The PDK used here is ASAP7 with modified .lib files: the timing, capacitance and power values were changed, while the .lef, .gds and wire RC files are unchanged. All results below are for the modified .lib, and differ from what the original PDK gives.

===== src/rtl/unidade_controle.sv =====
// unidade_controle
//   Multi-cycle control FSM sitting in front of the register file. It captures
//   a 9-bit instruction word from din when idle and run is high, then steps
//   through the register-file write enables, read select, bus mux and ALU
//   strobes needed to execute it. One instruction is in flight at a time.
//
//   Instruction word: IR[8:6]=op, IR[5:3]=Rx, IR[2:0]=Ry
//     000 mv  Rx <- Ry        (1 step)
//     001 mvi Rx <- din       (1 step)
//     010 add Rx <- Rx + Ry   (3 steps)
//     011 sub Rx <- Rx - Ry   (3 steps)
//     1xx reserved, executes as nop (1 step)
//   A register index outside R0..R(NUM_REGS-1) on a non-reserved op also
//   executes as a nop.
//
// Ports
//   clock         in   rising-edge clock
//   resetn        in   asynchronous active-low reset
//   run           in   start request, sampled only while idle
//   din           in   external data; din[8:0] is the instruction, full word is the mvi operand
//   registers_in  out  one-hot register-file write enables
//   register_out  out  register-file read select
//   bus_sel       out  bus mux: 00 register file, 01 din, 10 G
//   IRin          out  instruction capture strobe
//   Ain           out  load ALU operand register A
//   Gin           out  load ALU result register G
//   addsub        out  ALU op: 0 add, 1 sub
//   busy          out  high whenever an instruction is in flight
//   done          out  single-cycle pulse in the final step of an instruction

module unidade_controle #(
  parameter int DATA_WIDTH = 16,
  parameter int NUM_REGS   = 7
) (
  input  logic                  clock,
  input  logic                  resetn,
  input  logic                  run,
  input  logic [DATA_WIDTH-1:0] din,
  output logic [NUM_REGS-1:0]   registers_in,
  output logic [2:0]            register_out,
  output logic [1:0]            bus_sel,
  output logic                  IRin,
  output logic                  Ain,
  output logic                  Gin,
  output logic                  addsub,
  output logic                  busy,
  output logic                  done
);

  typedef enum logic [1:0] {
    S_IDLE = 2'd0,
    S_T1   = 2'd1,
    S_T2   = 2'd2,
    S_T3   = 2'd3
  } state_t;

  localparam logic [1:0] BUS_REGS = 2'b00;
  localparam logic [1:0] BUS_DIN  = 2'b01;
  localparam logic [1:0] BUS_G    = 2'b10;

  state_t     state;
  logic [8:0] ir;

  // Upper din bits only matter to the datapath (mvi operand), not to control.
  logic unused_din;
  assign unused_din = ^din[DATA_WIDTH-1:9];

  logic [2:0] op;
  logic [2:0] rx;
  logic [2:0] ry;
  logic       reserved;
  logic       bad_reg;
  logic       is_alu;

  assign op       = ir[8:6];
  assign rx       = ir[5:3];
  assign ry       = ir[2:0];
  assign reserved = op[2];
  assign bad_reg  = (int'(rx) >= NUM_REGS) || (int'(ry) >= NUM_REGS);
  // Only a well-formed add/sub leaves T1 for the ALU steps.
  assign is_alu   = !reserved && !bad_reg && (op[2:1] == 2'b01);

  function automatic logic [NUM_REGS-1:0] onehot(input logic [2:0] idx);
    onehot = '0;
    if (int'(idx) < NUM_REGS)
      onehot = NUM_REGS'(1) << idx;
  endfunction

  always_ff @(posedge clock or negedge resetn) begin
    if (!resetn) begin
      state <= S_IDLE;
      ir    <= '0;
    end else begin
      case (state)
        S_IDLE: begin
          if (run) begin
            ir    <= din[8:0];
            state <= S_T1;
          end
        end
        S_T1:    state <= is_alu ? S_T2 : S_IDLE;
        S_T2:    state <= S_T3;
        default: state <= S_IDLE;
      endcase
    end
  end

  always_comb begin
    registers_in = '0;
    register_out = 3'd0;
    bus_sel      = BUS_REGS;
    IRin         = 1'b0;
    Ain          = 1'b0;
    Gin          = 1'b0;
    addsub       = 1'b0;
    busy         = (state != S_IDLE);
    done         = 1'b0;
    case (state)
      S_IDLE: begin
        // Gated by resetn so the strobe stays low while reset is asserted.
        IRin = run && resetn;
      end
      S_T1: begin
        if (reserved || bad_reg) begin
          done = 1'b1;
        end else begin
          case (op[1:0])
            2'b00: begin
              register_out = ry;
              bus_sel      = BUS_REGS;
              registers_in = onehot(rx);
              done         = 1'b1;
            end
            2'b01: begin
              bus_sel      = BUS_DIN;
              registers_in = onehot(rx);
              done         = 1'b1;
            end
            default: begin
              register_out = rx;
              bus_sel      = BUS_REGS;
              Ain          = 1'b1;
            end
          endcase
        end
      end
      S_T2: begin
        register_out = ry;
        bus_sel      = BUS_REGS;
        Gin          = 1'b1;
        addsub       = ir[6];
      end
      default: begin
        bus_sel      = BUS_G;
        registers_in = onehot(rx);
        done         = 1'b1;
      end
    endcase
  end

endmodule


===== config.mk =====
export PLATFORM = asap7
export DESIGN_NAME = unidade_controle
export DESIGN_NICKNAME = d
export VERILOG_FILES = /design/src/rtl/unidade_controle.sv
export SDC_FILE = /design/constraint.sdc
export NUM_CORES = 1
export LEC_CHECK = 0
export ABC_CLOCK_PERIOD_IN_PS = 358
export BC_NLDM_LIB_FILES = /design/modified/asap7sc7p5t_AO_RVT_FF_nldm_211120.lib /design/modified/asap7sc7p5t_INVBUF_RVT_FF_nldm_220122.lib /design/modified/asap7sc7p5t_OA_RVT_FF_nldm_211120.lib /design/modified/asap7sc7p5t_SIMPLE_RVT_FF_nldm_211120.lib /design/modified/asap7sc7p5t_SEQ_RVT_FF_nldm_220123.lib
export BUFFER_PORTS_ARGS = -buffer_cell BUFx2_ASAP7_75t_R
export CAP_MARGIN = 0
export CORE_UTILIZATION = 47
export CORNER = BC
export CTS_CLUSTER_DIAMETER = 50
export DETAILED_ROUTE_END_ITERATION = 10
export PLACE_DENSITY = 0.91
export REMOVE_ABC_BUFFERS = 1
export SYNTH_ARGS = -nofsm -noshare
export SYNTH_HDL_FRONTEND = slang
export SYNTH_SLANG_ARGS = --single-unit

===== constraint.sdc =====
# times in ps, capacitances in fF
create_clock -name clock -period 358 [get_ports clock]
set_input_delay 53.7 -clock clock [delete_from_list [all_inputs] [get_ports clock]]
set_output_delay 53.7 -clock clock [all_outputs]
set_load 2 [all_outputs]

===== asap7_excerpts/config.mk =====
# Excerpt of asap7/config.mk
# The design's config.mk overrides what is set with ?=.
export DONT_USE_CELLS          = *x1p*_ASAP7* *xp*_ASAP7*
export DONT_USE_CELLS          += SDF* ICG*
export IO_PLACER_H             ?= M4
export IO_PLACER_V             ?= M5
export PLACE_DENSITY ?= 0.60
export MIN_ROUTING_LAYER       ?= M2
export MIN_CLK_ROUTING_LAYER   ?= M4
export MAX_ROUTING_LAYER       ?= M7

===== asap7_excerpts/tech.lef =====
# Excerpt of asap7/lef/asap7_tech_1x_201209.lef
LAYER M1
  TYPE ROUTING ;
  DIRECTION VERTICAL ;
  PITCH 0.036 ;
  WIDTH 0.018 ;
END M1
LAYER M2
  TYPE ROUTING ;
  DIRECTION HORIZONTAL ;
  WIDTH 0.018 ;
  PITCH 0.045 0.036 ;
END M2
LAYER M3
  TYPE ROUTING ;
  DIRECTION VERTICAL ;
  PITCH 0.036 ;
  WIDTH 0.018 ;
END M3
LAYER M4
  TYPE ROUTING ;
  DIRECTION HORIZONTAL ;
  PITCH 0.048 ;
  WIDTH 0.024 ;
END M4
LAYER M5
  TYPE ROUTING ;
  DIRECTION VERTICAL ;
  PITCH 0.048 ;
  WIDTH 0.024 ;
END M5
LAYER M6
  TYPE ROUTING ;
  DIRECTION HORIZONTAL ;
  PITCH 0.064 ;
  WIDTH 0.032 ;
END M6
LAYER M7
  TYPE ROUTING ;
  DIRECTION VERTICAL ;
  PITCH 0.064 ;
  WIDTH 0.032 ;
  TYPE ROUTING ;
  DIRECTION VERTICAL ;
END M7
# Excerpt of asap7/lef/asap7sc7p5t_28_R_1x_220121a.lef
SITE asap7sc7p5t
  CLASS CORE ;
  SIZE 0.054 BY 0.270 ;
END asap7sc7p5t

===== asap7_excerpts/setRC.tcl =====
# Excerpt of asap7/setRC.tcl
# Resistance in kohm and capacitance in fF, per um of wire. Final timing uses extracted values instead.
set_layer_rc -layer M2 -resistance 4.62311E-02 -capacitance 1.84542E-01
set_layer_rc -layer M3 -resistance 3.63251E-02 -capacitance 1.53955E-01
set_layer_rc -layer M4 -resistance 2.03083E-02 -capacitance 1.89434E-01
set_layer_rc -layer M5 -resistance 1.93005E-02 -capacitance 1.71593E-01
set_layer_rc -layer M6 -resistance 1.18619E-02 -capacitance 1.76146E-01
set_layer_rc -layer M7 -resistance 1.25311E-02 -capacitance 1.47030E-01
set_wire_rc -signal -resistance 3.23151E-02 -capacitance 1.73323E-01
set_wire_rc -clock -resistance 5.13971E-02 -capacitance 1.44549E-01

===== asap7_excerpts/modified/cells.lib =====
/* Modified .lib (not the original ASAP7 values) */
/* Excerpt of the modified library that the flow read. It holds, for a selection of cell families,
   the type with the most total area after synthesis of the first run. Some cells of the worst setup
   path after synthesis of the first run are included. Some of that path's arcs have their delay
   table, with only the index points near the path's slews and loads. Further tables are examples,
   with their first few index points only. All files have the units and conditions of the first.
   Everything else is left out. */
/* /design/modified/asap7sc7p5t_AO_RVT_FF_nldm_211120.lib (modified) */
library (asap7sc7p5t_AO_RVT_FF_nldm_211120) {
  delay_model : table_lookup;
  capacitive_load_unit (1,ff);
  leakage_power_unit : "1pW";
  time_unit : "1ps";
  voltage_unit : "1V";
  nom_voltage : 0.77;
  lu_table_template (delay_template_7x7_x1) {
    variable_1 : input_net_transition;
    variable_2 : total_output_net_capacitance;
  }
  cell (AO21x1_ASAP7_75t_R) {
    area : 0.08748;
    leakage_power () {
      value : 164.85;
    }
    pin (Y) {
      direction : output;
      function : "(A1 * A2) + (B)";
      timing () {
        related_pin : "A1";
        timing_sense : positive_unate;
        timing_type : combinational;
        cell_rise (delay_template_7x7_x1) {
          index_1 ("5, 10, 20");
          index_2 ("0.72, 1.44, 2.88");
          values ( \
            "14.3974, 17.0535, 21.8108", \
            "15.4226, 18.0829, 22.834", \
            "17.1199, 19.8289, 24.6305" \
          );
        }
      }
    }
    pin (A1) {
      direction : input;
      capacitance : 0.434006;
    }
    pin (A2) {
      direction : input;
      capacitance : 0.443921;
    }
    pin (B) {
      direction : input;
      capacitance : 0.444124;
    }
  }
}
/* /design/modified/asap7sc7p5t_INVBUF_RVT_FF_nldm_220122.lib (modified) */
library (asap7sc7p5t_INVBUF_RVT_FF_nldm_211120) {
  lu_table_template (delay_template_7x7_x1) {
    variable_1 : input_net_transition;
    variable_2 : total_output_net_capacitance;
  }
  cell (BUFx6f_ASAP7_75t_R) {
    area : 0.1458;
    leakage_power () {
      value : 527.079;
    }
    pin (Y) {
      direction : output;
      function : "A";
      timing () {
        related_pin : "A";
        timing_sense : positive_unate;
        timing_type : combinational;
        cell_rise (delay_template_7x7_x1) {
          index_1 ("5, 10, 20");
          index_2 ("2.88, 5.76");
          values ( \
            "17.552, 20.2189", \
            "20.0257, 22.6791", \
            "24.0059, 26.6902" \
          );
        }
      }
    }
    pin (A) {
      direction : input;
      capacitance : 1.34649;
    }
  }
  cell (INVx1_ASAP7_75t_R) {
    area : 0.04374;
    leakage_power () {
      value : 69.4725;
    }
    pin (Y) {
      direction : output;
      function : "!A";
      timing () {
        related_pin : "A";
        timing_sense : negative_unate;
        timing_type : combinational;
        cell_rise (delay_template_7x7_x1) {
          index_1 ("5, 10, 20");
          index_2 ("0.72, 1.44, 2.88");
          values ( \
            "6.22915, 8.5977, 13.2357", \
            "8.00181, 10.6146, 15.2317", \
            "10.5105, 13.9811, 19.4499" \
          );
        }
      }
    }
    pin (A) {
      direction : input;
      capacitance : 0.69739;
    }
  }
}
/* /design/modified/asap7sc7p5t_OA_RVT_FF_nldm_211120.lib (modified) */
library (asap7sc7p5t_OA_RVT_FF_nldm_211120) {
  lu_table_template (delay_template_7x7_x1) {
    variable_1 : input_net_transition;
    variable_2 : total_output_net_capacitance;
  }
  cell (OA21x2_ASAP7_75t_R) {
    area : 0.10206;
    leakage_power () {
      value : 207.188;
    }
    pin (Y) {
      direction : output;
      function : "(A1 * B) + (A2 * B)";
    }
    pin (A1) {
      direction : input;
      capacitance : 0.636908;
    }
    pin (A2) {
      direction : input;
      capacitance : 0.667945;
    }
    pin (B) {
      direction : input;
      capacitance : 0.655411;
    }
  }
  cell (OA31x2_ASAP7_75t_R) {
    area : 0.2187;
    pin (Y) {
      direction : output;
      function : "(A1 * B1) + (A2 * B1) + (A3 * B1)";
      timing () {
        related_pin : "A1";
        timing_sense : positive_unate;
        timing_type : combinational;
        cell_rise (delay_template_7x7_x1) {
          index_1 ("40, 80, 160");
          index_2 ("1.44, 2.88, 5.76");
          values ( \
            "60.484, 65.8176, 74.5619", \
            "74.8902, 80.5195, 89.8172", \
            "95.9583, 101.976, 111.508" \
          );
        }
      }
    }
    pin (A1) {
      direction : input;
      capacitance : 1.00616;
    }
    pin (A2) {
      direction : input;
      capacitance : 1.0106;
    }
    pin (A3) {
      direction : input;
      capacitance : 1.19345;
    }
    pin (B1) {
      direction : input;
      capacitance : 0.572849;
    }
  }
}
/* /design/modified/asap7sc7p5t_SIMPLE_RVT_FF_nldm_211120.lib (modified) */
library (asap7sc7p5t_SIMPLE_RVT_FF_nldm_250407) {
  lu_table_template (delay_template_7x7) {
    variable_1 : input_net_transition;
    variable_2 : total_output_net_capacitance;
  }
  power_lut_template (power_template_7x7) {
    variable_1 : input_transition_time;
    variable_2 : total_output_net_capacitance;
  }
  cell (AND3x1_ASAP7_75t_R) {
    area : 0.08748;
    cell_leakage_power : 68.9961;
    leakage_power () {
      value : 68.9961;
    }
    pin (Y) {
      direction : output;
      function : "(A * B * C)";
      timing () {
        related_pin : "A";
        timing_sense : positive_unate;
        timing_type : combinational;
        cell_rise (delay_template_7x7) {
          index_1 ("5, 10");
          index_2 ("0.72, 1.44");
          values ( \
            "18.9206, 21.9957", \
            "20.429, 23.487" \
          );
        }
      }
      internal_power () {
        related_pin : "C";
        rise_power (power_template_7x7) {
          index_1 ("5, 10, 20");
          index_2 ("0.72, 1.44");
          values ( \
            "0.394716, 0.405435", \
            "0.383077, 0.393681", \
            "0.372279, 0.379215" \
          );
        }
      }
    }
    pin (A) {
      direction : input;
      capacitance : 0.561857;
    }
    pin (B) {
      direction : input;
      capacitance : 0.526704;
    }
    pin (C) {
      direction : input;
      capacitance : 0.555059;
    }
  }
  cell (NAND3x1_ASAP7_75t_R) {
    area : 0.16038;
    cell_leakage_power : 153.92;
    leakage_power () {
      value : 153.92;
    }
    pin (Y) {
      direction : output;
      function : "(!A) + (!B) + (!C)";
      timing () {
        related_pin : "C";
        timing_sense : negative_unate;
        timing_type : combinational;
        cell_fall (delay_template_7x7) {
          index_1 ("10, 20, 40");
          index_2 ("1.44, 2.88");
          values ( \
            "16.8266, 22.1306", \
            "18.8547, 24.571", \
            "21.4029, 27.7546" \
          );
        }
      }
    }
    pin (A) {
      direction : input;
      capacitance : 1.23599;
    }
    pin (B) {
      direction : input;
      capacitance : 1.20231;
    }
    pin (C) {
      direction : input;
      capacitance : 1.16007;
    }
  }
  cell (NOR2x1_ASAP7_75t_R) {
    area : 0.08748;
    cell_leakage_power : 83.9474;
    leakage_power () {
      value : 83.9474;
    }
    pin (Y) {
      direction : output;
      function : "(!A * !B)";
      timing () {
        related_pin : "A";
        timing_sense : negative_unate;
        timing_type : combinational;
        cell_rise (delay_template_7x7) {
          index_1 ("5, 10, 20");
          index_2 ("0.72, 1.44, 2.88");
          values ( \
            "7.55087, 9.65316, 13.765", \
            "8.90717, 11.0766, 15.2089", \
            "10.6545, 13.241, 17.8328" \
          );
        }
      }
      internal_power () {
        related_pin : "B";
        rise_power (power_template_7x7) {
          index_1 ("5, 10");
          index_2 ("0.72, 1.44");
          values ( \
            "0.390461, 0.399484", \
            "0.380428, 0.387911" \
          );
        }
      }
    }
    pin (A) {
      direction : input;
      capacitance : 1.1766;
    }
    pin (B) {
      direction : input;
      capacitance : 1.19253;
    }
  }
  cell (OR2x6_ASAP7_75t_R) {
    area : 0.17496;
    cell_leakage_power : 293.183;
    leakage_power () {
      value : 293.183;
    }
    pin (Y) {
      direction : output;
      function : "(A) + (B)";
    }
    pin (A) {
      direction : input;
      capacitance : 0.923757;
    }
    pin (B) {
      direction : input;
      capacitance : 0.919814;
    }
  }
  cell (OR3x2_ASAP7_75t_R) {
    area : 0.10206;
    pin (Y) {
      direction : output;
      function : "(A) + (B) + (C)";
      timing () {
        related_pin : "C";
        timing_sense : positive_unate;
        timing_type : combinational;
        cell_fall (delay_template_7x7) {
          index_1 ("20, 40");
          index_2 ("2.88, 5.76");
          values ( \
            "47.002, 54.4148", \
            "51.7387, 59.257" \
          );
        }
      }
    }
    pin (A) {
      direction : input;
      capacitance : 0.543294;
    }
    pin (B) {
      direction : input;
      capacitance : 0.508901;
    }
    pin (C) {
      direction : input;
      capacitance : 0.534029;
    }
  }
  cell (TIEHIx1_ASAP7_75t_R) {
    area : 0.04374;
    cell_leakage_power : 1.1416;
    leakage_power () {
      value : 1.1416;
    }
    pin (H) {
      direction : output;
      function : "1";
    }
  }
}
/* /design/modified/asap7sc7p5t_SEQ_RVT_FF_nldm_220123.lib (modified) */
library (asap7sc7p5t_SEQ_RVT_FF_nldm_220123) {
  lu_table_template (delay_template_7x7) {
    variable_1 : input_net_transition;
    variable_2 : total_output_net_capacitance;
  }
  power_lut_template (passive_power_template_7x1) {
    variable_1 : input_transition_time;
  }
  cell (DFFASRHQNx1_ASAP7_75t_R) {
    area : 0.37908;
    leakage_power () {
      value : 385.155;
    }
    pin (QN) {
      direction : output;
      function : "IQN";
      timing () {
        related_pin : "CLK";
        timing_sense : non_unate;
        timing_type : rising_edge;
        cell_rise (delay_template_7x7) {
          index_1 ("5, 10");
          index_2 ("2.88, 5.76, 11.52");
          values ( \
            "63.4384, 76.6973, 99.2516", \
            "65.5318, 78.7879, 101.393" \
          );
        }
      }
    }
    pin (CLK) {
      direction : input;
      capacitance : 0.427679;
      internal_power () {
        when : "(!D * !RESETN * !SETN * !QN)";
        rise_power (passive_power_template_7x1) {
          index_1 ("5, 10, 20");
          values ( \
            "0.35457, 0.34944, 0.34447" \
          );
        }
      }
    }
    pin (D) {
      direction : input;
      capacitance : 0.529915;
    }
    pin (RESETN) {
      direction : input;
      capacitance : 0.682473;
    }
    pin (SETN) {
      direction : input;
      capacitance : 0.989791;
    }
    ff (IQN,IQNN) {
      clear : "!SETN";
      clocked_on : "CLK";
      next_state : "!D";
      preset : "!RESETN";
    }
  }
}

The following results are with the modified .lib, not the original.
# Word level (Yosys, flattened, before mapping)
# Index checks and enable logic that the tools add are counted.
# word_totals
output_inout_bits	18
reg_bits	11
# classes
muxes	22
shifts	1
n_lt_le_gt_ge	3
n_reduce_logical	13
n_eq_ne	5
# op_table
operator	n
7-bit two-way mux	3
7-bit case mux with 2 select lines	1
3-bit case mux with 2 select lines	2
1-bit two-way mux	10
1-bit by 3-bit << shifter with 7-bit output (first input constant)	1
2-bit by 1-bit == test with 1-bit output (second input constant)	3
3-bit greater-or-equal comparator (second input constant)	2
2-bit case mux with 3 select lines	1
2-bit logical NOT	2
2-bit two-way mux	2
2-bit case mux with 2 select lines	1
2-bit OR reduction	2
1-bit logical AND	3
3-bit < comparator (second input constant)	1
3-bit two-way mux	1
2-bit == test (second input constant)	1
1-bit logical NOT	2
1-bit logical OR	2
2-bit inequality test (second input constant)	1
1-bit case mux with 2 select lines	1
2-bit AND reduction	1
2-bit nonzero test	1

# Logic depth before layout (Yosys ltp)
# Gate-level depths: netlist of the first run.
# logic_depth
depth_word	7
depth_mapped	6
ltp_nobuf	5

# Worst setup path before layout of the first run
# Ideal clock, no wire load.
# synth_timing
kind	reg2out
start	register ir[5]
end	output port register_out[0]
path_stages_with_launch	5
t_arrival_ps	246.6
path_slack_ps	57.7
cell_sequence	DFFASRHQNx1 -> OA31x2 -> NAND3x1 -> OR3x2 -> OAI22x1
# synth_via
elab_chain_len	5
# synth_rtl
element	line_no	text
from (decl)	62	logic [8:0] ir;
from (signal assigned)	97	ir <= din[8:0];
3-bit greater-or-equal comparator	79	assign bad_reg = (int'(rx) >= NUM_REGS) || (int'(ry) >= NUM_REGS);
1-bit logical OR	79	
1-bit logical OR	124	if (reserved || bad_reg) begin
3-bit two-way mux	124	
3-bit case mux with 2 select lines	118	case (state)
to (decl)	40	output logic [2:0] register_out,
# Every way passes these cells.

# Worst setup path after layout of the first run
# Same ends and word-level chain as after synthesis.

# Cells and area after synthesis of the first run, for the excerpt's cell types
# synth_cells_by_type
lib_cell	n	area_um2
DFFASRHQNx1	11	4.170
AND3x1	11	0.962
NOR2x1	10	0.875
AO21x1	9	0.787
OA21x2	4	0.408
BUFx6f	2	0.292
INVx1	6	0.262
OA31x2	1	0.219
OR2x6	1	0.175
NAND3x1	1	0.160
OR3x2	1	0.102
TIEHIx1	1	0.044
other types (10)	16	1.604
all cells	74	10.060

# Cell delays on the worst setup path before layout of the first run
# Ideal clock, no wire load.
# synth_path_start
kind	reg2out
launch_clk_at_ps	0.0
# synth_arcs
lib_cell	arc	edge_in_out	in_slew_ps	output_load_fF	arc_delay_ps
DFFASRHQNx1	CLK -> QN	rise -> rise	0.0	4.02	66.6
OA31x2	A1 -> Y	rise -> rise	46.5	2.26	65.9
NAND3x1	C -> Y	rise -> fall	25.0	1.72	20.7
OR3x2	C -> Y	fall -> fall	38.9	5.39	58.0
OAI22x1	A2 -> Y	fall -> rise	32.8	2.00	35.4
# synth_capture
t_arrival_ps	246.6
required_time_ps	304.3
path_slack_ps	57.7

The following results are with the modified .lib, not the original.
==> Flow_metrics.wiki, run 1 <==
{| class="wikitable"
! Metric !! Value
|-
| Unrepaired setup endpoints after global routing || true
|-
| Clock tree from TritonCTS || built
|-
| Final layout net count || between 100 and 150
|-
| Most common cell after layout, fill and taps aside || BUFx2_ASAP7_75t_R
|-
| Number of max-slew violations in the final report || 0
|-
| Flip-flop and latch count after synthesis || 11
|-
| Maximum level of the CTS H-tree || 1
|-
| M3 GRT Util || 0.1317
|-
| Violations in the final reports || negative setup slack
|-
| Num rows || 16
|-
| Fraction of registers with async set/reset || 1.000
|-
| Share of power burned in registers || 0.318
|-
| M4 usage || 0.03627
|-
| Number of vias after detailed routing || ~860
|-
| Final total negative setup slack || -1.556 ps
|-
| Final clock skew || roughly 2.0 ps
|-
| Most frequently used flop master after synthesis || DFFASRHQNx1_ASAP7_75t_R
|-
| Power share of the combinational group || 0.588
|-
| Path class of the lowest-slack min-delay path || input pin to asynchronous set/reset pin
|-
| Total clock buffers created by CTS || 3
|-
| Die outline area || between 40 and 50 µm²
|-
| P per Cell Area || between 20000 and 25000 nW/µm²
|-
| Leading cell types in the layout, fill and taps excluded || 26 x BUFx2_ASAP7_75t_R, 20 x BUFx3_ASAP7_75t_R, 11 x AND3x1_ASAP7_75t_R, 11 x DFFASRHQNx1_ASAP7_75t_R, 11 x TIEHIx1_ASAP7_75t_R
|-
| Max-Cap Viols || 0
|-
| Final setup fails || 2
|-
| Number of detailed-route iterations in the first pass || 2
|-
| Max Fclk || between 2000 and 3000 MHz
|-
| Library cell occupying the most area in the post-synthesis netlist || DFFASRHQNx1_ASAP7_75t_R
|-
| Post-synthesis instance area || ~10 µm²
|-
| Initial core utilization || 0.5073
|-
| Post-synthesis to final-layout area growth || 47.68%
|-
| Run status || finished with violations
|-
| Maximum ir drop on the vdd rail || 6.367 mV
|-
| First-pass GRT wire length || 347 µm
|-
| Vias in the first global route || 876
|-
| Shortest clock period the worst path allows after layout || 358.8 ps
|-
| Share of final-layout standard cells stronger than drive strength 1 || 0.4646
|-
| Total Routed Length || around 220 µm
|-
| Area fraction of the dominant cell type after synthesis || 0.4145
|-
| Clock group share of total power || 0.093
|-
| Count of buffers inserted at the top-level ports || 29
|-
| Instance count of the mapped netlist || 74
|-
| I/O Pins || 37
|-
| 1st-iter DRT viols || 22
|-
| Transition at the pin with the smallest max-transition slack || approximately 73 ps
|-
| M2 track utilization from global routing || 0.1103
|-
| Maximum fanout along the worst path || 3
|-
| Int Pwr || 199.5 µW
|-
| Number of sinks on the clock net || 11
|-
| Number of synthesis warnings || 1
|-
| Count of distinct cell types in the synthesized netlist || 22
|-
| DIE WIDTH || roughly 6.6 µm
|-
| Slew Limit Headroom || 0.7705
|-
| Worst-case clock buffer depth || 2
|-
| Filler Cell Count || slightly below 100
|-
| Required time worst endpoint || 304 ps
|-
| Delay of the slowest critical-path stage || ~64 ps
|-
| Net switching fraction of the power || 0.3877
|-
| Setup crit start kind || flip-flop
|-
| Register clock-pin slew on the reported worst setup and hold paths || 22 ps
|-
| Category of the critical setup timing path || flip-flop to output port
|-
| GP Congestion || 0.5032
|-
| Pwr Total || roughly 330 µW
|-
| Min setup slack post-route || -0.7843 ps
|-
| Gr ovfl total || 0
|-
| Utilization after layout || 0.7493
|-
| Die boundary height || 6.626 µm
|-
| Cell breakdown of the critical path || OA31x2, NAND3x1, OR3x2, OAI22x1, BUFx3
|-
| Clock Tree Root || BUFx2_ASAP7_75t_R
|-
| Highest-utilization routing layer at the global route stage || M3
|-
| Skew-Pair Late Insertion Delay || 47 ps
|-
| WL/cell || roughly 1.4 µm
|-
| Total DRC errors in the routed layout || 0
|-
| Largest net degree at the start of global routing || 19
|-
| Crit. End Element || output port
|-
| Switching component of the power || between 100 and 150 µW
|-
| Estimated wirelength of the detail-placed design || about 160 µm
|-
| Sequential-to-total area share from yosys stat || 0.4145
|-
| Average cell area after synthesis || 0.1359 µm²
|-
| Arrival time of the worst setup path || 305 ps
|-
| Standard cell with the maximum stage delay on the critical path || DFFASRHQNx1_ASAP7_75t_R
|-
| Crit share post-route || 1.002
|-
| Total GRT Usage || 0.06412
|-
| Count of antenna-violating nets left after detailed routing || 0
|-
| Final Hold Fails || 0
|-
| Final hold slack || about 4.8 ps
|-
| Number of vias per cell after detailed routing || about 5.4
|-
| Antenna Diode Count || 0
|-
| Core footprint || roughly 20 µm²
|-
| Lkg Pwr || around 15 nW
|-
| Synth top area cells || DFFASRHQNx1_ASAP7_75t_R 41%, AND3x1_ASAP7_75t_R 9.6%, NOR2x1_ASAP7_75t_R 8.7%
|}
[cell usage after synthesis (2+ instances only)]
library cell             count
BUFx2_ASAP7_75t_R            3
INVx1_ASAP7_75t_R            6
AND2x2_ASAP7_75t_R           2
DFFASRHQNx1_ASAP7_75t_R     11
BUFx6f_ASAP7_75t_R           2
OAI22x1_ASAP7_75t_R          2
AND3x1_ASAP7_75t_R          11
AO21x1_ASAP7_75t_R           9
AND4x1_ASAP7_75t_R           3
OA21x2_ASAP7_75t_R           4
NOR2x1_ASAP7_75t_R          10
[layout make-up]
| class | count | area (µm²) | area share |
|---|---|---|---|
| clock buffer | 4 | 0.2916 | 0.01963 |
| timing repair buffer | 44 | 3.645 | 0.2453 |
| sequential | 11 | 4.170 | 0.2807 |
| tap | 32 | 0.9331 | 0.06281 |
| inverter | 7 | 0.3499 | 0.02355 |
| tie | 11 | 0.4811 | 0.03238 |
| multi-input combinational | 50 | 4.986 | 0.3356 |
[cell families (layout without fill, tap and decap cells)]
family,count (synthesis),in the layout,share of synthesized area
AOI/OAI and AO/OA,18,18,0.1928
buffers and inverters,12,55,0.08551
DFF,11,11,0.4145
other,1,11,0.004348
and+or+nand+nor,32,32,0.3029
[repair_timing]
action	4_1_cts	5_1_grt
hold buffers	0	0
gates resized for setup	5	4
setup buffers	3	8
pin swaps	5	3
endpoints found under the setup margin	2	5
[flip-flops by register name, indices dropped and copies added (netlist names)]
name,count
ir,9
state,2
[worst paths after layout]
| path | startpoint | to | slack, ps | cells after the start |
|---|---|---|---|---|
| max | ir[5]$_DFFE_PN0P_ | register_out[0] | -0.8 | 5 |
| min | resetn | ir[6]$_DFFE_PN0P_ | 5 | 1 |
| max reg2reg | ir[5]$_DFFE_PN0P_ | state[1]$_DFFE_PN0P_ | 62 | 7 |
| min reg2reg | ir[6]$_DFFE_PN0P_ | ir[6]$_DFFE_PN0P_ | 73 | 2 |
| max in group asynchronous | resetn | state[0]$_DFFE_PN0P_ | 340 | 1 |
| min in group clock | din[8] | ir[8]$_DFFE_PN0P_ | 19 | 2 |
[per-layer routing]
layer,wire length [µm],part of all wire,vias up
M2,68,0.31,439
M7,0,0,-
M4,31,0.14,13
M3,105,0.49,61
M5,11,0.051,0
M6,0,0,0
M1,-,-,346
[critical path: cells and delay by family (launching register included)]
family                 cells  cell delay (ps)
buffers and inverters      1               31
DFF                        1               64
and+or+nand+nor            2               79
AOI/OAI and AO/OA          2               83
[through the flow]
step	worst slack, ps	instance area [µm²]	cells
after global routing	-7.718	14.86	159
after CTS	-7.411	14.10	151
after detailed placement	38.82	13.38	144
final	-0.7843	14.86	159
after global placement	39.58	13.38	144
after floorplan	46.07	9.987	79
[power by group through the flow]
stage                     clock [mW]  combinational [mW]  sequential (mW)
after detailed placement           0               0.148            0.108
after CTS                     0.0302               0.163            0.105
after global placement             0               0.145            0.107
final                         0.0303               0.192            0.104
after floorplan                    0              0.0947            0.114
after global routing          0.0323               0.200            0.105
(Power assumes the default switching activity.)
==> run 2, diff against run 1 <==
- CTS_CLUSTER_DIAMETER: 50 -> not set
- SETUP_SLACK_MARGIN: not set -> 5.0
The following results are with the modified .lib, not the original.
==> run 2 against run 1 <==
Effect of this change: the run still ends with negative setup slack unresolved; cell count up 1.9%; sequential power is essentially flat; hold slack better by 0.26 ps; highest routed layer unchanged; sequential share of layout area shrank 0.49 points; routed wire length increased by 2.8%; critical path depth unchanged; critical endpoint unchanged; combinational power up 5%.
==> Flow_metrics.wiki, run 2 (synthesis results as in run 1) <==
{| class="wikitable"
! Metric !! Value
|-
| Register ranked first by flip-flop count || ir
|-
| P per Cell Area || around 22000 nW/µm²
|-
| Number of detailed-route iterations in the first pass || 3
|-
| I/O Pins || 37
|-
| Unrepaired setup endpoints after global routing || true
|-
| Maximum ir drop on the vdd rail || roughly 6.3 mV
|-
| Run status || finished with violations
|-
| Delay of the slowest critical-path stage || about 64 ps
|-
| Required time worst endpoint || 304 ps
|-
| Pwr Total || between 300 and 400 µW
|-
| Shortest clock period the worst path allows after layout || ~360 ps
|-
| Leading cell types in the layout, fill and taps excluded || 26 x BUFx2_ASAP7_75t_R, 23 x BUFx3_ASAP7_75t_R, 11 x AND3x1_ASAP7_75t_R, 11 x DFFASRHQNx1_ASAP7_75t_R, 11 x TIEHIx1_ASAP7_75t_R
|-
| GP Congestion || roughly 0.50
|-
| Core footprint || 19.83 µm²
|-
| Register clock-pin slew on the reported worst setup and hold paths || about 22 ps
|-
| Final clock skew || around 2.6 ps
|-
| First-pass GRT wire length || about 350 µm
|-
| Arrival time of the worst setup path || 305 ps
|-
| Count of antenna-violating nets left after detailed routing || 0
|-
| Filler Cell Count || 100
|-
| Die boundary height || 6.626 µm
|-
| Start point of the critical path || ir[5]$_DFFE_PN0P_
|-
| Clock Tree Root || BUFx2_ASAP7_75t_R
|-
| Lkg Pwr || about 15 nW
|-
| Number of sinks on the clock net || 11
|-
| Final hold slack || roughly 5 ps
|-
| Number of vias per cell after detailed routing || about 5.4
|-
| Cell family with the largest share of critical-path delay || compound AO/OA/AOI/OAI gates
|-
| Crit share post-route || 1.003
|-
| Cell breakdown of the critical path || OA31x2, NAND3x1, OR3x2, OAI22x1, BUFx3
|-
| Category of the critical setup timing path || flip-flop to output port
|-
| 1st-iter DRT viols || 15
|-
| Worst path bufs/invs || 1
|-
| Path class of the lowest-slack min-delay path || input pin to asynchronous set/reset pin
|-
| Total GRT Usage || 0.06412
|-
| Num rows || 16
|-
| Critical R2R Launch || ir[5]$_DFFE_PN0P_
|-
| Die outline area || around 44 µm²
|-
| Final Hold Fails || 0
|-
| Standard cell with the maximum stage delay on the critical path || DFFASRHQNx1_ASAP7_75t_R
|-
| Regs by FF count || ir x9, state x2
|-
| Estimated wirelength of the detail-placed design || between 150 and 200 µm
|-
| Share of final-layout standard cells stronger than drive strength 1 || 0.4769
|-
| Max FFs per register || 9
|-
| Final setup fails || 3
|-
| Post-synthesis to final-layout area growth || 50.29%
|-
| Initial core utilization || 0.5073
|-
| Slew Limit Headroom || 0.8053
|-
| Number of max-slew violations in the final report || 0
|-
| Worst-case clock buffer depth || 2
|-
| Total clock buffers created by CTS || 3
|-
| Max Fclk || roughly 2800 MHz
|-
| Setup crit start kind || flip-flop
|-
| Vias in the first global route || a little under 900
|-
| Transition at the pin with the smallest max-transition slack || 62.30 ps
|-
| Min setup slack post-route || -1.087 ps
|-
| Total DRC errors in the routed layout || 0
|-
| Total Routed Length || around 220 µm
|-
| Most common cell after layout, fill and taps aside || BUFx2_ASAP7_75t_R
|-
| WL/cell || 1.370 µm
|-
| Maximum fanout along the worst path || 3
|-
| Count of hold-fix buffers inserted at cts || 0
|-
| Skew-Pair Late Insertion Delay || ~47 ps
|-
| Count of buffers inserted at the top-level ports || 29
|-
| Antenna Diode Count || 0
|-
| Final layout net count || 150
|-
| Max-Cap Viols || 0
|-
| Crit. End Element || output port
|-
| Clock tree from TritonCTS || built
|-
| Violations in the final reports || negative setup slack
|-
| Maximum level of the CTS H-tree || 1
|-
| Number of vias after detailed routing || about 870
|-
| DIE WIDTH || roughly 6.6 µm
|-
| Largest net degree at the start of global routing || 19
|-
| Gr ovfl total || 0
|}
run 2: cell types whose count changed in the layout (fill, tap and decap cells not counted):
cell / before / now
BUFx3_ASAP7_75t_R: 20 / 23
run 2: layout make-up:
cell class	instances	area (µm²)	share of cell area
tie cells	11	0.4811	0.03182
inverters	7	0.3499	0.02314
flip-flops and latches	11	4.170	0.2758
well taps	32	0.9331	0.06172
repair buffers	47	3.907	0.2584
clock buffers	4	0.2916	0.01929
multi-input cells	50	4.986	0.3298
run 2: worst paths after layout:
path                                   endpoint  depth (start not counted)  slack [ps]
max                             register_out[0]                          5          -1
min                           ir[7]$_DFFE_PN0P_                          1           5
max reg2reg                state[1]$_DFFE_PN0P_                          7          60
min reg2reg                   ir[6]$_DFFE_PN0P_                          2          73
max in group asynchronous     ir[0]$_DFFE_PN0P_                          1         339
min in group clock            ir[2]$_DFFE_PN0P_                          2          19
run 2: what timing repair did:
action	CTS	global route
resized for setup	6	3
endpoints found under the hold margin	0	0
setup buffers	3	11
pin swaps	5	3
setup endpoints to repair	3	7
run 2: per-layer routing:
layer  global-route usage  wire length [µm]  vias to the layer above  part of all wire
M4                0.03627                31                       14              0.14
M1                      -                 -                      352                 -
M5                0.03815                12                        0             0.054
M2                 0.1103                72                      445              0.32
M7                      0                 0                        -                 0
M3                 0.1317               105                       58              0.47
M6                      0                 0                        0                 0
run 2: report_power, final:
group | switching, mW | internal (mW)
registers | 0.0235 | 0.0791
clock network | 0.0140 | 0.0161
logic | 0.0903 | 0.110
total | 0.128 | 0.205
run 2: stage by stage:
stage          setup slack [ps]  instance area [µm²]  std cells  TNS [ps]    util
6_report                 -1.087                15.12        162    -2.177  0.7625
5_1_grt                  -9.337                15.12        162    -51.51  0.7625
4_1_cts                  -7.411                14.11        151    -19.93  0.7118
3_5_place_dp              38.82                13.38        144         0  0.6750
3_3_place_gp              39.58                13.38        144         0  0.6750
2_1_floorplan             46.07                9.987         79         0       -
run 2: worst register-to-register path, stage by stage, from the launching register on:
cell	delay (ps)
DFFASRHQNx1_ASAP7_75t_R	64
OA31x2_ASAP7_75t_R	58
NAND3x1_ASAP7_75t_R	24
OR3x2_ASAP7_75t_R	57
BUFx6f_ASAP7_75t_R	30
INVx4_ASAP7_75t_R	7
BUFx3_ASAP7_75t_R	19
OR2x6_ASAP7_75t_R	24
==> run 3, diff against run 2 <==
- ABC_CLOCK_PERIOD_IN_PS: 358 -> not set
- CORE_UTILIZATION: 47 -> 49
- CTS_BUF_LIST: not set -> BUFx2_ASAP7_75t_R BUFx4_ASAP7_75t_R BUFx8_ASAP7_75t_R
- PLACE_DENSITY: 0.91 -> 0.94
The following results are with the modified .lib, not the original.
==> run 3 against run 2 <==
Effect of this change: the run still ends with negative setup slack unresolved; critical endpoint is now Ain; largest cell class unchanged; sequential cell count stayed put; sequential power hardly changed; fmax is 1.0% lower; first-iteration DRC count down 67%; die area shrank 2.8%; sequential share of layout area grew 1.4 points; clock power shrank 6%; routed wire length down 3.2%; hold slack worse by 0.39 ps.
==> Flow_metrics.wiki, run 3 (synthesis results as in run 1) <==
{| class="wikitable"
! Metric !! Value
|-
| Run status || finished with violations
|-
| Violations in the final reports || negative setup slack
|-
| Max FFs per register || 9
|-
| Number of sinks on the clock net || 11
|-
| Estimated wirelength of the detail-placed design || 168.8 µm
|-
| Final total negative setup slack || -11.63 ps
|-
| Register ranked first by flip-flop count || ir
|-
| Vias in the first global route || around 880
|-
| Standard cell with the maximum stage delay on the critical path || DFFASRHQNx1_ASAP7_75t_R
|-
| Crit. End Element || output port
|-
| Share of final-layout standard cells stronger than drive strength 1 || 0.4426
|-
| Count of antenna-violating nets left after detailed routing || 0
|-
| Net switching fraction of the power || 0.4021
|-
| Num rows || 16
|-
| Total DRC errors in the routed layout || 0
|-
| Arrival time of the worst setup path || 309 ps
|-
| Final clock skew || between 2 and 3 ps
|-
| Clock group share of total power || 0.092
|-
| Maximum ir drop on the vdd rail || 5.580 mV
|-
| WL/cell || 1.396 µm
|-
| Detail Route M4 WL || 25 µm
|-
| Post-route cell area || between 10 and 15 µm²
|-
| Final Hold Fails || 0
|-
| Gr ovfl total || 0
|-
| Placed cell count || about 140
|-
| Switching component of the power || around 120 µW
|-
| Shortest clock period the worst path allows after layout || between 300 and 400 ps
|-
| Clock Tree Root || BUFx2_ASAP7_75t_R
|-
| Number of detailed-route iterations in the first pass || 2
|-
| Crit share post-route || 1.013
|-
| Skew-Pair Late Insertion Delay || roughly 47 ps
|-
| Utilization after layout || 0.7440
|-
| Max Fclk || between 2000 and 3000 MHz
|-
| Number of vias per cell after detailed routing || 5.370
|-
| M2 Routed Length || around 69 µm
|-
| P per Cell Area || around 21000 nW/µm²
|-
| Final layout net count || approximately 140
|-
| Largest net degree at the start of global routing || 19
|-
| First-pass GRT wire length || roughly 380 µm
|-
| Regs by FF count || ir x9, state x2
|-
| Post-route non-filler standard cell count || between 150 and 200
|-
| Share of power burned in registers || 0.328
|-
| Delay of the slowest critical-path stage || roughly 66 ps
|-
| Slew Limit Headroom || 0.7743
|-
| Worst-case clock buffer depth || 2
|-
| Placed cell area || about 13 µm²
|-
| Maximum level of the CTS H-tree || 1
|-
| Die outline area || 42.65 µm²
|-
| Max-Cap Viols || 0
|-
| Cell mode on critical path || BUFx6f_ASAP7_75t_R
|-
| Unrepaired setup endpoints after global routing || true
|-
| I/O Pins || 37
|-
| Category of the critical setup timing path || flip-flop to output port
|-
| Pwr Total || ~310 µW
|-
| 1st-iter DRT viols || 5
|-
| Register clock-pin slew on the reported worst setup and hold paths || 24 ps
|-
| Initial core utilization || 0.5196
|-
| Lkg Pwr || approximately 14 nW
|-
| Total GRT Usage || 0.06951
|-
| Total Routed Length || around 220 µm
|-
| Setup crit start kind || flip-flop
|-
| Clock tree from TritonCTS || built
|-
| Maximum fanout along the worst path || 3
|-
| Wire length on M3 || between 100 and 150 µm
|-
| Power share of the combinational group || 0.580
|-
| Total clock buffers created by CTS || 3
|-
| Number of max-slew violations in the final report || 0
|-
| Number of vias after detailed routing || approximately 830
|-
| Path class of the lowest-slack min-delay path || input pin to asynchronous set/reset pin
|-
| Count of buffers inserted at the top-level ports || 29
|-
| Final setup fails || 4
|-
| Min setup slack post-route || -4.721 ps
|-
| Leading cell types in the layout, fill and taps excluded || 25 x BUFx2_ASAP7_75t_R, 15 x BUFx3_ASAP7_75t_R, 11 x AND3x1_ASAP7_75t_R, 11 x DFFASRHQNx1_ASAP7_75t_R, 11 x TIEHIx1_ASAP7_75t_R
|-
| Post-synthesis to final-layout area growth || 43.19%
|-
| Transition at the pin with the smallest max-transition slack || between 70 and 80 ps
|-
| DIE WIDTH || approximately 6.5 µm
|-
| Most common cell after layout, fill and taps aside || BUFx2_ASAP7_75t_R
|-
| Cell breakdown of the critical path || OA31x2, NAND3x1, OR3x2, BUFx6f, INVx4, BUFx6f
|-
| Int Pwr || between 150 and 200 µW
|-
| GP Congestion || around 0.49
|-
| Antenna Diode Count || 0
|-
| Required time worst endpoint || a little over 300 ps
|-
| Core footprint || approximately 19 µm²
|-
| Die boundary height || 6.531 µm
|}
## run 3: path summary, 6_finish.rpt
path	cells past startpoint	startpoint	to	slack, ps
worst max-delay path	6	ir[4]$_DFFE_PN0P_	Ain	-5
worst min-delay path	1	resetn	state[0]$_DFFE_PN0P_	5
worst min register to register	2	ir[6]$_DFFE_PN0P_	ir[6]$_DFFE_PN0P_	73
min in group clock	2	din[6]	ir[6]$_DFFE_PN0P_	19
max in group asynchronous	1	resetn	ir[1]$_DFFE_PN0P_	339
worst max register to register	6	ir[4]$_DFFE_PN0P_	state[1]$_DFFE_PN0P_	76
## run 3: power by group through the flow
stage	clock, mW	sequential [mW]	combinational [mW]
2_1_floorplan	0	0.114	0.0947
6_report	0.0283	0.101	0.179
4_1_cts	0.0280	0.101	0.178
5_1_grt	0.0304	0.103	0.188
3_3_place_gp	0	0.108	0.145
3_5_place_dp	0	0.108	0.148
## run 3: area by class of cell
| class | count | area, µm² |
|---|---|---|
| timing repair buffer | 39 | 3.208 |
| tap | 32 | 0.9331 |
| sequential | 11 | 4.170 |
| inverter | 7 | 0.3499 |
| tie | 11 | 0.4811 |
| clock inverter | 1 | 0.05832 |
| fill | 94 | 4.957 |
| multi-input combinational | 50 | 4.986 |
| clock buffer | 3 | 0.2187 |
## run 3: what timing repair did
action                                  in CTS  in global routing
hold buffers                                 0                  0
endpoints found under the setup margin       3                  7
pin swaps                                    6                  1
resized for setup                            8                  1
setup buffers                                6                  0
## run 3: per-stage QoR
stage | hold WS [ps] | worst slack (ps)
2_1_floorplan | 30.54 | 46.07
3_3_place_gp | 56.90 | 39.69
3_5_place_dp | 57.05 | 39.49
4_1_cts | 5.352 | -3.712
5_1_grt | 2.421 | -12.72
6_report | 4.663 | -4.721
## run 3: worst max-delay path: cells and delay by family, from the launching register on
kind,cells,cell delay [ps]
DFF,1,66
and+or+nand+nor,2,81
AOI/OAI and AO/OA,1,58
buffers and inverters,3,56
## run 3: metal layers
| layer | GRT usage | vias to the layer above | part of all wire |
|---|---|---|---|
| M2 | 0.1289 | 419 | 0.32 |
| M5 | 0.02049 | 0 | 0.023 |
| M7 | 0 | - | 0 |
| M4 | 0.02600 | 11 | 0.12 |
| M3 | 0.1596 | 61 | 0.53 |
| M6 | 0 | 0 | 0 |
| M1 | - | 336 | - |
